**src/rtl/mem_arb_pkg.sv**
```systemverilog
// Shared types for the memory arbiter and the MMU-side request path.
package mem_arb_pkg;

  localparam int MEM_ADDR_W = 16;
  localparam int MEM_DATA_W = 16;

  typedef enum logic [1:0] {FREE, OWN0, OWN1} arb_state_t;

  typedef struct packed {
    logic                  we;
    logic [MEM_ADDR_W-1:0] addr;
    logic [MEM_DATA_W-1:0] wdata;
  } mem_req_t;

  function automatic logic [1:0] id_onehot(input logic id);
    return id ? 2'b10 : 2'b01;
  endfunction

endpackage

```
**src/rtl/arb_pick.sv**
```systemverilog
// Grant function for the two-requester arbiter; purely combinational, one-hot or zero.
// A lock owner excludes the other requester; otherwise the anti-starvation limit, then round-robin.
module arb_pick
  import mem_arb_pkg::*;
#(
  parameter int MAX_WAIT = 4,
  parameter int WAIT_W   = 3
) (
  input  arb_state_t        state,
  input  logic              last,
  input  logic [WAIT_W-1:0] wait_cnt,
  input  logic [1:0]        req,
  output logic [1:0]        gnt
);

  always_comb begin
    gnt = 2'b00;
    case (state)
      OWN0:    gnt = {1'b0, req[0]};
      OWN1:    gnt = {req[1], 1'b0};
      default: begin
        if (req == 2'b11) begin
          if (wait_cnt == WAIT_W'(MAX_WAIT)) gnt = 2'b10;
          else                               gnt = last ? 2'b01 : 2'b10;
        end else begin
          gnt = req;
        end
      end
    endcase
  end

endmodule

```
**src/rtl/mem_arbiter.sv**
```systemverilog
// Two-requester arbiter for the single-ported memory; grant combinational, issue 1 cycle later, read data 2 cycles after grant.
// One access per cycle with no bubbles; a losing requester holds req until granted.
module mem_arbiter
  import mem_arb_pkg::*;
#(
  parameter int ADDR_W   = MEM_ADDR_W,
  parameter int DATA_W   = MEM_DATA_W,
  parameter int MAX_WAIT = 4
) (
  input  logic              clkin,
  input  logic              reset,
  input  logic [1:0]        req,
  input  logic [1:0]        we,
  input  logic [1:0]        lock,
  input  logic [ADDR_W-1:0] addr0,
  input  logic [ADDR_W-1:0] addr1,
  input  logic [DATA_W-1:0] wdata0,
  input  logic [DATA_W-1:0] wdata1,
  output logic [1:0]        gnt,
  output logic [1:0]        rvalid,
  output logic [DATA_W-1:0] rdata,
  output logic              mem_en,
  output logic              mem_w_en,
  output logic [ADDR_W-1:0] mem_addr,
  output logic [DATA_W-1:0] mem_wdata,
  input  logic [DATA_W-1:0] mem_rdata
);

  localparam int WAIT_W = $clog2(MAX_WAIT + 1);

  arb_state_t        state;
  logic              last;
  logic [WAIT_W-1:0] wait_cnt;
  logic [1:0]        pick_gnt;
  logic              win;
  mem_req_t          sel;
  logic              iss_rd;
  logic              iss_id;

  arb_pick #(
    .MAX_WAIT (MAX_WAIT),
    .WAIT_W   (WAIT_W)
  ) u_pick (
    .state    (state),
    .last     (last),
    .wait_cnt (wait_cnt),
    .req      (req),
    .gnt      (pick_gnt)
  );

  assign gnt = reset ? 2'b00 : pick_gnt;
  assign win = gnt[1];

  always_comb begin
    sel       = '0;
    sel.we    = win ? we[1]  : we[0];
    sel.addr  = win ? addr1  : addr0;
    sel.wdata = win ? wdata1 : wdata0;
  end

  // Ownership and fairness state.
  always_ff @(posedge clkin) begin
    if (reset) begin
      state    <= FREE;
      last     <= 1'b1;
      wait_cnt <= '0;
    end else begin
      if (|gnt) begin
        last  <= win;
        state <= lock[win] ? (win ? OWN1 : OWN0) : FREE;
      end
      if (!req[1] || gnt[1])
        wait_cnt <= '0;
      else if (wait_cnt != WAIT_W'(MAX_WAIT))
        wait_cnt <= wait_cnt + 1'b1;
    end
  end

  // Issue stage, then return stage tagged with the issuing requester.
  always_ff @(posedge clkin) begin
    if (reset) begin
      mem_en    <= 1'b0;
      mem_w_en  <= 1'b0;
      mem_addr  <= '0;
      mem_wdata <= '0;
      iss_rd    <= 1'b0;
      iss_id    <= 1'b0;
      rvalid    <= 2'b00;
    end else begin
      mem_en <= |gnt;
      iss_rd <= (|gnt) & ~sel.we;
      iss_id <= win;
      if (|gnt) begin
        mem_w_en  <= sel.we;
        mem_addr  <= sel.addr;
        mem_wdata <= sel.wdata;
      end else begin
        mem_w_en  <= 1'b0;
      end
      rvalid <= iss_rd ? id_onehot(iss_id) : 2'b00;
    end
  end

  // Memory data arrives in the rvalid cycle; masked to zero otherwise.
  assign rdata = (|rvalid) ? mem_rdata : '0;

endmodule

```
**config.mk**
```make
export PLATFORM = asap7
export DESIGN_NAME = mem_arbiter
export DESIGN_NICKNAME = d
export VERILOG_FILES = /design/src/rtl/mem_arb_pkg.sv /design/src/rtl/arb_pick.sv /design/src/rtl/mem_arbiter.sv
export SDC_FILE = /design/constraint.sdc
export NUM_CORES = 1
export LEC_CHECK = 0
export CORE_MARGIN = 1
export CORE_UTILIZATION = 55
export CORNER = TC
export DETAILED_ROUTE_END_ITERATION = 7
export DONT_BUFFER_PORTS = 1
export GPL_TIMING_DRIVEN = 0
export HOLD_SLACK_MARGIN = 10.0
export PLACE_DENSITY = 0.82
export SETUP_SLACK_MARGIN = 50.0
export SLEW_MARGIN = 20
export SYNTH_ARGS = -nofsm -noshare
export SYNTH_HDL_FRONTEND = slang
export SYNTH_SLANG_ARGS = --single-unit
```
**constraint.sdc**
```tcl
# times in ps, capacitances in fF
create_clock -name clkin -period 495 [get_ports clkin]
set_input_delay 49.5 -clock clkin [delete_from_list [all_inputs] [get_ports clkin]]
set_output_delay 49.5 -clock clkin [all_outputs]
set_load 3 [all_outputs]
```
Yosys cells after proc, flatten, opt, wreduce, memory -nomap -nowiden. Cells that the tools add are included.

Add/subtract/negate cells: 1. Order comparisons: 1. Eq/ne operators: 5. Mux-type cells: 14. Bitwise logic cells: 4. Reductions and logical operators: 7.

Operator list (count): $mux W16 (3); $mux W2 (7); $reduce_or A2 Y1 (5); $eq A2 B2 Y1 const B (2); $pmux W2 S2 (1); $add A3 B1 Y3 const B (1); $eq A3 B3 Y1 const B (1); $mux W1 (3); $ne A3 B3 Y1 const B (1); $not A1 Y1 (3); $eq A2 B1 Y1 const B (1); $lt A1 B2 Y1 const B (1); $and A1 B1 Y1 (1); $logic_not A1 Y1 (1); $logic_or A1 B1 Y1 (1).

Flip-flop bits (word level): 44. Input bits: 88. Word-level logic and storage cells: 42.

Longest topological paths before layout. Gate-level depths: netlist of the first run.

Depth after elaboration: 8. Gate-level depth with buffers: 9. Depth with buffers taken out: 6.

Modules after synthesis. Synthesis of the first run repeated with hierarchy kept, for this count alone.

Cells, all modules: 292. Area, all modules: 35.007 sq um.

By module, submodules not included: mem_arbiter (times used 1, cells each 283, area an instance 34.117 sq um, seq. area each 12.830 sq um); arb_pick (times used 1, cells each 9, area an instance 0.889 sq um, seq. area each 0.000 sq um).

Worst setup path before layout of the first run. Ideal clock, no wire load.

Path kind: register to register. Start point: register state[1]. End point: register mem_addr[0]. Arrival time: 256.3 ps. Data required time: 488.6 ps. Slack: 232.3 ps. Cell stages (with the launch flop): 8. Path buffers: 1. Path through: DFFHQNx1 INVx1 OA21x2 OAI21x1 INVx3 BUFx3 OA211x2 AO221x1.

Cells in the longest elaborated chain, start to end: 4.

RTL lines: from (decl) (line mem_arbiter.sv:31) `arb_state_t state;`; from (signal assigned) (line mem_arbiter.sv:70) `state <= lock[win] ? (win ? OWN1 : OWN0) : FREE;`; $eq A2 B2 Y1 / $eq A2 B1 Y1 (equally long branches) (line arb_pick.sv:18) `case (state)`; $pmux W2 S2 * (line arb_pick.sv:18); $mux W2 * (line mem_arbiter.sv:51) `assign gnt = reset ? 2'b00 : pick_gnt;`; $mux W16 / $reduce_or A2 Y1 (equally long branches) (line mem_arbiter.sv:57, mem_arbiter.sv:93); to (signal assigned) (line mem_arbiter.sv:95) `mem_addr <= sel.addr;`; to (decl) (line mem_arbiter.sv:24) `output logic [ADDR_W-1:0] mem_addr,`.

Every way passes the cells marked *; elsewhere a longest branch is shown, timed or not. A chain may end at the register's enable or synchronous reset.

Worst setup path in the final report of the first run.
Start point: register state[0]. End point: output gnt[1].

Cells in the longest elaborated chain, start to end: 3.

RTL lines: $eq A2 B2 Y1 / $eq A2 B1 Y1 (equally long branches) (line arb_pick.sv:18); $pmux W2 S2 * (line arb_pick.sv:18); $mux W2 * (line mem_arbiter.sv:51); to (decl) (line mem_arbiter.sv:19) `output logic [1:0] gnt,`.

Marked as above.

==> impl_metrics.tcl, run 1 <==
set metrics [dict create \
    status "completed" \
    crit_path_max_fanout 10 \
    routed_wl_um 809 \
    row_count 29 \
    final_cell_area_um2 40.3 \
    grt_pass1_wl_um 1240 \
    ant_nets 0 \
    ys_async_sr_fraction_pct 0 \
    grt_setup_unrepaired "false" \
    clockBufferDepth 2 \
    wl_m4_um 124 \
    clk_pin_slew_worst_paths_ps 40 \
    m2_length_um 266 \
    drive_gt1_share_pct 45.3 \
    via_per_inst 7.24 \
    die_area_um2 100 \
    critPathKind "reg2out" \
    yosys.area.top_type "DFFHQNx1" \
    start_util_pct 56.7 \
    fin_crit_sh_pct 70.1 \
    synth_nets 371 \
    syn2layout_area_growth_pct 14.3 \
    synthCells 283 \
    synth-seq-cells 44 \
    p_leak_nw 32.8 \
    first_global_vias 2775 \
    synth_cell_types 25 \
    final_nets 415 \
    synth_ff_type "DFFHQNx1" \
    nFillCells 357 \
    hpwl_um 618 \
    period_minus_slack_ps 347 \
    gr-usage-all-layers_pct 9.61 \
    die_w_um 10.0 \
    diodes 0 \
    finClkSkew_ps 3.45 \
    relSlewSlack_pct 79.2 \
    worstPathArrival_ps 298 \
    first_iter_violations 111 \
    wl_per_cell_um 2.10 \
    cts_tree "built" \
    gr-total-overflow 0 \
    firstDrtPassIters 4 \
    num_io_pins 142 \
    synthesis.area_um2 35.2 \
    slew_violations 0 \
    wl_m3_um 341 \
    postSynthAreaPerCell_um2 0.124 \
    cp.required_ps 446 \
    seq_area_frac_synth_pct 36.4 \
    cts_sinks 44 \
    place_area_um2 36.9 \
    final_util_pct 64.8 \
    yosys-top-cells-area "DFFHQNx1, AO221x1, OA211x2" \
    start_kind "flop" \
    cts_root_buffer "BUFx2" \
    clock.fmax_ghz 2.88 \
    final_hold_viol_count 0 \
    drcViolationCount 0 \
    place_congestion 0.550 \
    irDropWorstVdd_v 0.00166 \
    cts_inserted_buffers 5 \
    ys_warn_count 1 \
    yosys.area.top_type_share_pct 36.4 \
    powerDensity_nw_per_um2 6090 \
    core_area_um2 62.2 \
    drv_cap 0 \
    hold_ws_ps 14.3 \
    max_slew.worst_pin.slew_ps 66.7 \
    hp-class "in2reg" \
    cts_resized 0 \
    end_kind "output port" \
    h-tree-depth 2 \
    grt_max_degree 13 \
    finalSetupViolations 0 \
    die_h_um 10.0 \
    timing.setup.tns_ps 0 \
    place.port_buffers 0 \
    worstSkewPairLatency_ps 53 \
    route.vias.total 2787 \
]
## cell families (layout without fill, tap and decap cells)
logic type	Yosys count	after routing	synth area share, %
compound gates	81	81	30.1
xor+xnor	1	1	0.455
buf+inv	76	120	12.3
flops	44	44	36.4
simple gates	81	81	20.7
## cell type report
| class | count | area, µm² | area share (%) |
|---|---|---|---|
| plain buffers | 25 | 2.06 | 5.11 |
| multi-input cells | 163 | 18.1 | 44.8 |
| repair buffers | 37 | 2.70 | 6.70 |
| clock buffers | 7 | 0.642 | 1.59 |
| inverters | 51 | 2.29 | 5.69 |
| flip-flops and latches | 44 | 12.8 | 31.9 |
| well taps | 58 | 1.69 | 4.20 |
## path summary, 6_finish.rpt
kind	from	end	slack, ps	depth (start not counted)
min	wdata1[6]	mem_wdata[6]	14	2
max reg2reg	state[1]	mem_wdata[13]	201	7
min reg2reg	iss_id	rvalid[0]	45	1
max	state[0]	gnt[1]	148	7
## flip-flops by register name, summed over array words and instances, names as in the netlist
| name | flops |
|---|---|
| last | 1 |
| mem_addr | 16 |
| wait_cnt | 3 |
| mem_w_en | 1 |
| iss_rd | 1 |
| state | 2 |
| mem_wdata | 16 |
| rvalid | 2 |
| mem_en | 1 |
| iss_id | 1 |
## stage by stage
step / cells / setup WS [ps] / total power [mW]
after global routing: 385 / 132 / 0.252
final: 385 / 148 / 0.245
after CTS: 385 / 147 / 0.247
after floorplan: 283 / 232 / 0.186
after global placement: 341 / 210 / 0.191
after detailed placement: 341 / 208 / 0.192
## report_power, final
group	internal (mW)	switching (mW)	total, mW
logic	0.0283	0.0366	0.0649
clock network	0.0208	0.0321	0.0529
registers	0.119	0.00803	0.127
## worst max-delay path: stages (launching register included)
cell,delay (ps)
DFFHQNx1,64
INVx1,26
AND3x1,29
OA22x2,22
BUFx3,24
OR2x2,30
INVx2,14
BUFx3,30
## cells in the final DEF, fill, tap and decap left out, drive strengths merged
cell type   n
AND3        3
AO31        3
DFFHQN     44
AOI21       1
AND4        2
OR3         3
AND5        1
OA211      33
BUF        69
AND2       31
XOR2        1
INV        51
NAND2       5
AO221      32
OA21        5
OR2         2
OAI21       3
AO21        3
NOR3        2
OA22        1
NOR2       32
## cell usage after synthesis (3+ instances only)
library cell / count
NAND2x1: 5
AO31x2: 3
AO21x1: 3
AND3x1: 3
NOR2x1: 32
DFFHQNx1: 44
OR3x1: 3
OA211x2: 33
INVx1: 48
AND2x2: 31
AO221x1: 32
BUFx2: 17
BUFx3: 6
OA21x2: 5
OAI21x1: 3
## timing repair
action	4_1_cts	5_1_grt
hold buffers	37	0
endpoints found under the hold margin	37	0
setup buffers	0	0
endpoints found under the setup margin	0	0
## per-layer routing
layer  part of all wire, %  up-vias  global-route usage [%]
M2                      33     1389                    19.6
M5                     9.4        0                    5.01
M7                       0        -                       0
M1                       -     1056                       -
M3                      42      264                    17.7
M4                      15       78                    4.97
M6                       0        0                       0
Power figures use the tool's default switching activity.
==> run 2: changes to the inputs <==
ABC_AREA = 1   (was unset)
PLACE_DENSITY = 0.85   (was 0.82)
clock period = 290 ps   (was 495 ps; I/O delays follow)
==> impl_metrics.tcl, run 2 <==
set metrics [dict create \
    placed_cells_incl_taps 390 \
    grt_pass1_wl_um 1510 \
    period_minus_slack_ps 275 \
    cts_sinks 44 \
    synth-seq-cells 44 \
    globalRoutem3Util_pct 22.5 \
    grt.busiest_layer "M3" \
    critPathKind "reg2out" \
    synth_cell_types 21 \
    yosysMostFrequentCell "INVx1" \
    status "completed" \
    clock.fmax_ghz 3.64 \
    worstReg2RegEnd "iss_rd" \
    finClkSkew_ps 5.96 \
    m4_usage_pct 4.57 \
    grtUsagem2_pct 21.7 \
    seqPwrFrac_pct 40.6 \
    die_h_um 10.3 \
    die_area_um2 106 \
    final_nets 632 \
    core_area_um2 66.5 \
    layout_common_cells "BUFx2, INVx1, AOI21x1" \
    start_util_pct 56.6 \
    route.vias.total 3712 \
    switching_share_pct 34.3 \
    num_io_pins 142 \
    p_leak_nw 50.5 \
    yosys.area.top_type "DFFHQNx1" \
    first_global_vias 3276 \
    synth_nets 418 \
    seq_area_frac_synth_pct 34.1 \
    clockBufferDepth 2 \
    max_slew.worst_pin.slew_ps 88.1 \
    hold_path.startpoint "wdata1[0]" \
    powerDensity_nw_per_um2 9080 \
    grt_max_degree 14 \
    p_comb_share_pct 38.1 \
    postSynthAreaPerCell_um2 0.114 \
    ys_async_sr_fraction_pct 0 \
    row_count 30 \
    final_hold_viol_count 0 \
    final_common_cell "BUFx2" \
    reg_top3 "mem_addr x16, mem_wdata x16, wait_cnt x3" \
    gr-usage-all-layers_pct 11.1 \
    cts_inserted_buffers 5 \
    yosys.area.top_type_share_pct 34.1 \
    syn2layout_area_growth_pct 54.0 \
    gr-total-overflow 0 \
    worstReg2RegStart "state[1]" \
    synthTopCellsByCount "INVx1, NAND2x1, AOI21x1" \
    relSlewSlack_pct 72.5 \
    final_cells 605 \
    die_w_um 10.3 \
    min_to "mem_wdata[0]" \
    report.power.total_mw 0.526 \
    slew_violations 0 \
    hp-class "in2reg" \
    crit_path_max_fanout 10 \
    cts_tree "built" \
    start_kind "flop" \
    grt_setup_unrepaired "true" \
    hpwl_um 618 \
    clk_pin_slew_worst_paths_ps 42 \
    power.switching_mw 0.181 \
    yosys-top-cells-area "DFFHQNx1, AOI21x1, NAND2x1" \
    worstSkewPairLatency_ps 56 \
    synth_ff_type "DFFHQNx1" \
    cts_root_buffer "BUFx2" \
    h-tree-depth 2 \
    reg2reg_depth 8 \
    diodes 0 \
    reg2reg_slack_ps 16 \
    place.port_buffers 0 \
    ys_warn_count 1 \
    synthesis.area_um2 37.6 \
    fin_crit_sh_pct 94.7 \
    wl_per_cell_um 1.98 \
    place_congestion 0.553 \
    via_per_inst 6.14 \
    hold_depth 6 \
    p_int_mw 0.346 \
    drive_gt1_share_pct 54.3 \
    p_clk_share_pct 21.2 \
    synthCells 330 \
    finalSetupViolations 0 \
    cp.required_ps 261 \
    drv_cap 0 \
    drcViolationCount 0 \
    firstDrtPassIters 3 \
    first_iter_violations 40 \
    irDropWorstVdd_v 0.00320 \
    routed_wl_um 1200 \
    timing.setup.tns_ps 0 \
    worstPathArrival_ps 246 \
    ant_nets 0 \
    end_kind "output port" \
]
-- run 2: what timing repair did --
item                       CTS  global route
hold endpoints to repair    40            22
gates resized for setup     45            12
setup endpoints to repair   44            51
pin swaps                    7             2
setup buffers               19             2
hold buffers               102            81
cloned                       2             1
-- run 2: stage by stage --
| step | utilization (%) | hold slack, ps | instance area [µm²] | setup WS [ps] |
|---|---|---|---|---|
| 2_1_floorplan | - | 33.3 | 37.7 | 49.6 |
| 3_3_place_gp | 59.3 | 34.0 | 39.4 | 32.5 |
| 3_5_place_dp | 59.3 | 34.3 | 39.4 | 29.9 |
| 4_1_cts | 77.2 | -13.8 | 51.3 | 30.5 |
| 5_1_grt | 87.2 | 15.8 | 58.0 | 8.93 |
| 6_report | 87.2 | 16.3 | 58.0 | 15.4 |
-- run 2: final cells by class --
cell class	instances	area, µm²
clock buffers	8	0.889
plain buffers	20	2.77
repair buffers	207	15.7
fillers	230	8.50
well taps	60	1.75
multi-input cells	192	20.7
flip-flops and latches	44	12.8
inverters	74	3.34
-- run 2: worst max path at each step --
| stage | start | endpoint | depth (start not counted) | slack (ps) |
|---|---|---|---|---|
| 2_1_floorplan | wait_cnt[0] | mem_addr[0] | 7 | 50 |
| 3_3_place_gp | state[0] | mem_wdata[15] | 9 | 32 |
| 3_5_place_dp | state[0] | mem_wdata[6] | 9 | 30 |
| 4_1_cts | state[0] | gnt[1] | 6 | 31 |
| 5_1_grt | state[1] | gnt[1] | 5 | 9 |
| 6_report | state[1] | gnt[1] | 5 | 15 |
-- run 2: critical path, cell delays in order (launching register included) --
cell and delay (ps):
DFFHQNx1 77, OAI21x1 34, INVx2 16, AOI21x1 17, BUFx6f 22, BUFx12f 20
-- run 2: kinds of logic (layout without fill, tap and decap cells) --
logic type | Yosys count | count (layout) | synth area share [%]
buffers and inverters | 94 | 309 | 13.2
XOR/XNOR | 1 | 1 | 0.426
flip-flops | 44 | 44 | 34.1
AO/OA/AOI/OAI | 110 | 110 | 32.8
AND/OR/NAND/NOR | 81 | 81 | 19.5
-- run 2: power by group through the flow --
stage / clock [mW] / combinational [mW] / sequential (mW)
final: 0.112 / 0.201 / 0.214
after global routing: 0.116 / 0.208 / 0.214
after CTS: 0.114 / 0.174 / 0.213
after detailed placement: 0 / 0.130 / 0.221
after global placement: 0 / 0.129 / 0.220
after floorplan: 0 / 0.119 / 0.220
-- run 2: metal layers --
metal  routed length, µm  share of wire [%]  vias to the layer above
M1                     -                  -                     1442
M2                   369                 31                     1879
M3                   596                 50                      296
M4                   126                 11                       95
M5                   107                8.9                        0
M6                     0                  0                        0
M7                     0                  0                        -
==> run 3: changes to the inputs <==
CELL_PAD_IN_SITES_DETAIL_PLACEMENT = 0   (was unset)
CELL_PAD_IN_SITES_GLOBAL_PLACEMENT = 1   (was unset)
CORE_UTILIZATION = 41   (was 55)
PLACE_DENSITY = 0.86   (was 0.85)
==> impl_metrics.tcl, run 3 (synthesized netlist as in run 2, its figures left out) <==
set metrics [dict create \
    status "completed" \
    worstSkewPairLatency_ps 55 \
    final_common_cell "BUFx2" \
    start_kind "flop" \
    die_area_um2 134 \
    routed_wl_um 1130 \
    route.vias.total 3692 \
    critPathKind "reg2out" \
    layout_common_cells "BUFx2, INVx1, AOI21x1" \
    final_nets 635 \
    syn2layout_area_growth_pct 58.4 \
    grt_setup_unrepaired "true" \
    slew_violations 0 \
    cts_sinks 44 \
    crit_slowest_cell "DFFHQNx1" \
    reg2reg_slack_ps 35 \
    diodes 0 \
    hp-class "in2reg" \
    report.power.total_mw 0.512 \
    pre_cts_slack_ps 29.4 \
    period_minus_slack_ps 259 \
    first_global_vias 3338 \
    ant_nets 0 \
    wl_m3_um 569 \
    fin_crit_sh_pct 89.2 \
    irDropWorstVdd_v 0.00259 \
    place_congestion 0.529 \
    reg_top3 "mem_addr x16, mem_wdata x16, wait_cnt x3" \
    worst_path_largest_cell_delay_ps 61 \
    row_count 35 \
    max_slew.worst_pin.slew_ps 85.6 \
    final_util_pct 66.4 \
    final_cell_area_um2 59.6 \
    worstPathArrival_ps 230 \
    hold_ws_ps 14.7 \
    crit_buf_inv 1 \
    end_kind "output port" \
    place_area_um2 39.7 \
    timing.setup.tns_ps 0 \
    grt_max_degree 13 \
    gr-usage-all-layers_pct 8.55 \
    placed_cells_incl_taps 400 \
    crit_path_max_fanout 3 \
    via_per_inst 5.98 \
    firstDrtPassIters 3 \
    core_area_um2 89.8 \
    cts_tree "built" \
    drive_gt1_share_pct 56.7 \
    powerDensity_nw_per_um2 8590 \
    hpwl_um 627 \
    wl_m4_um 113 \
    wl_per_cell_um 1.84 \
    grt_pass1_wl_um 1500 \
    cp.required_ps 261 \
    die_w_um 11.6 \
    first_iter_violations 30 \
    place.port_buffers 0 \
    p_leak_nw 52.3 \
    finalSetupViolations 0 \
    finClkSkew_ps 5.05 \
    cts_inserted_buffers 5 \
    m2_length_um 346 \
    final_hold_viol_count 0 \
    start_util_pct 41.9 \
    num_io_pins 142 \
    hold_depth 4 \
    cts_root_buffer "BUFx2" \
    reg2reg_depth 7 \
    layout_setup_ws_ps 31.4 \
    final_cells 617 \
    drcViolationCount 0 \
    clockBufferDepth 2 \
    worstPathCellList "AND2x2 > AOI21x1 > NOR2x1 > OR3x1 > INVx2" \
    h-tree-depth 2 \
    critPathTopFamily "simple AND/OR/NAND/NOR gates" \
    gr-total-overflow 0 \
    drv_cap 0 \
    relSlewSlack_pct 73.3 \
    clk_pin_slew_worst_paths_ps 41 \
    clock.fmax_ghz 3.87 \
    die_h_um 11.6 \
    crit_cells 5 \
]
## run 3: cell types whose count changed in the layout (fill, tap and decap cells not counted), sizes merged
cell	before	now
BUF	235	237
## run 3: final timing paths
check,startpoint,endpoint
setup / recovery,wait_cnt[1],gnt[0]
setup reg to reg,state[1],mem_addr[1]
hold / removal,lock[0],state[0]
hold reg to reg,iss_id,rvalid[0]
## run 3: final cells by class
class / count / area [µm²]
inverter: 74 / 3.37
multi-input combinational: 192 / 21.4
buffer: 20 / 3.12
fill: 385 / 30.2
timing repair buffer: 210 / 16.2
clock buffer: 7 / 0.598
sequential: 44 / 12.8
tap: 70 / 2.04
## run 3: tightest hold or removal path, cell delays in order
cell     delay (ps)
BUFx2            15
BUFx2            18
NAND3x1          16
AOI21x1           9
## run 3: routing by layer
metal  vias to the layer above  GRT usage [%]  part of all wire, %
M1                        1447              -                    -
M2                        1881           15.5                   31
M3                         268           18.6                   50
M4                          96           3.57                   10
M5                           0           3.97                  9.1
M6                           0              0                    0
M7                           -              0                    0
## run 3: report_power, final
group          internal (mW)  leakage, nW  switching [mW]
clock                 0.0302        0.614          0.0579
combinational         0.0966         41.7           0.114
sequential             0.204         10.0         0.00977
total                  0.331         52.3           0.182
## run 3: timing repair
item	in CTS	in global routing
hold buffers	102	81
resized for setup	51	33
cloned	5	3
pin swaps	8	6
setup endpoints to repair	44	50
endpoints found under the hold margin	40	23
setup buffers	16	3
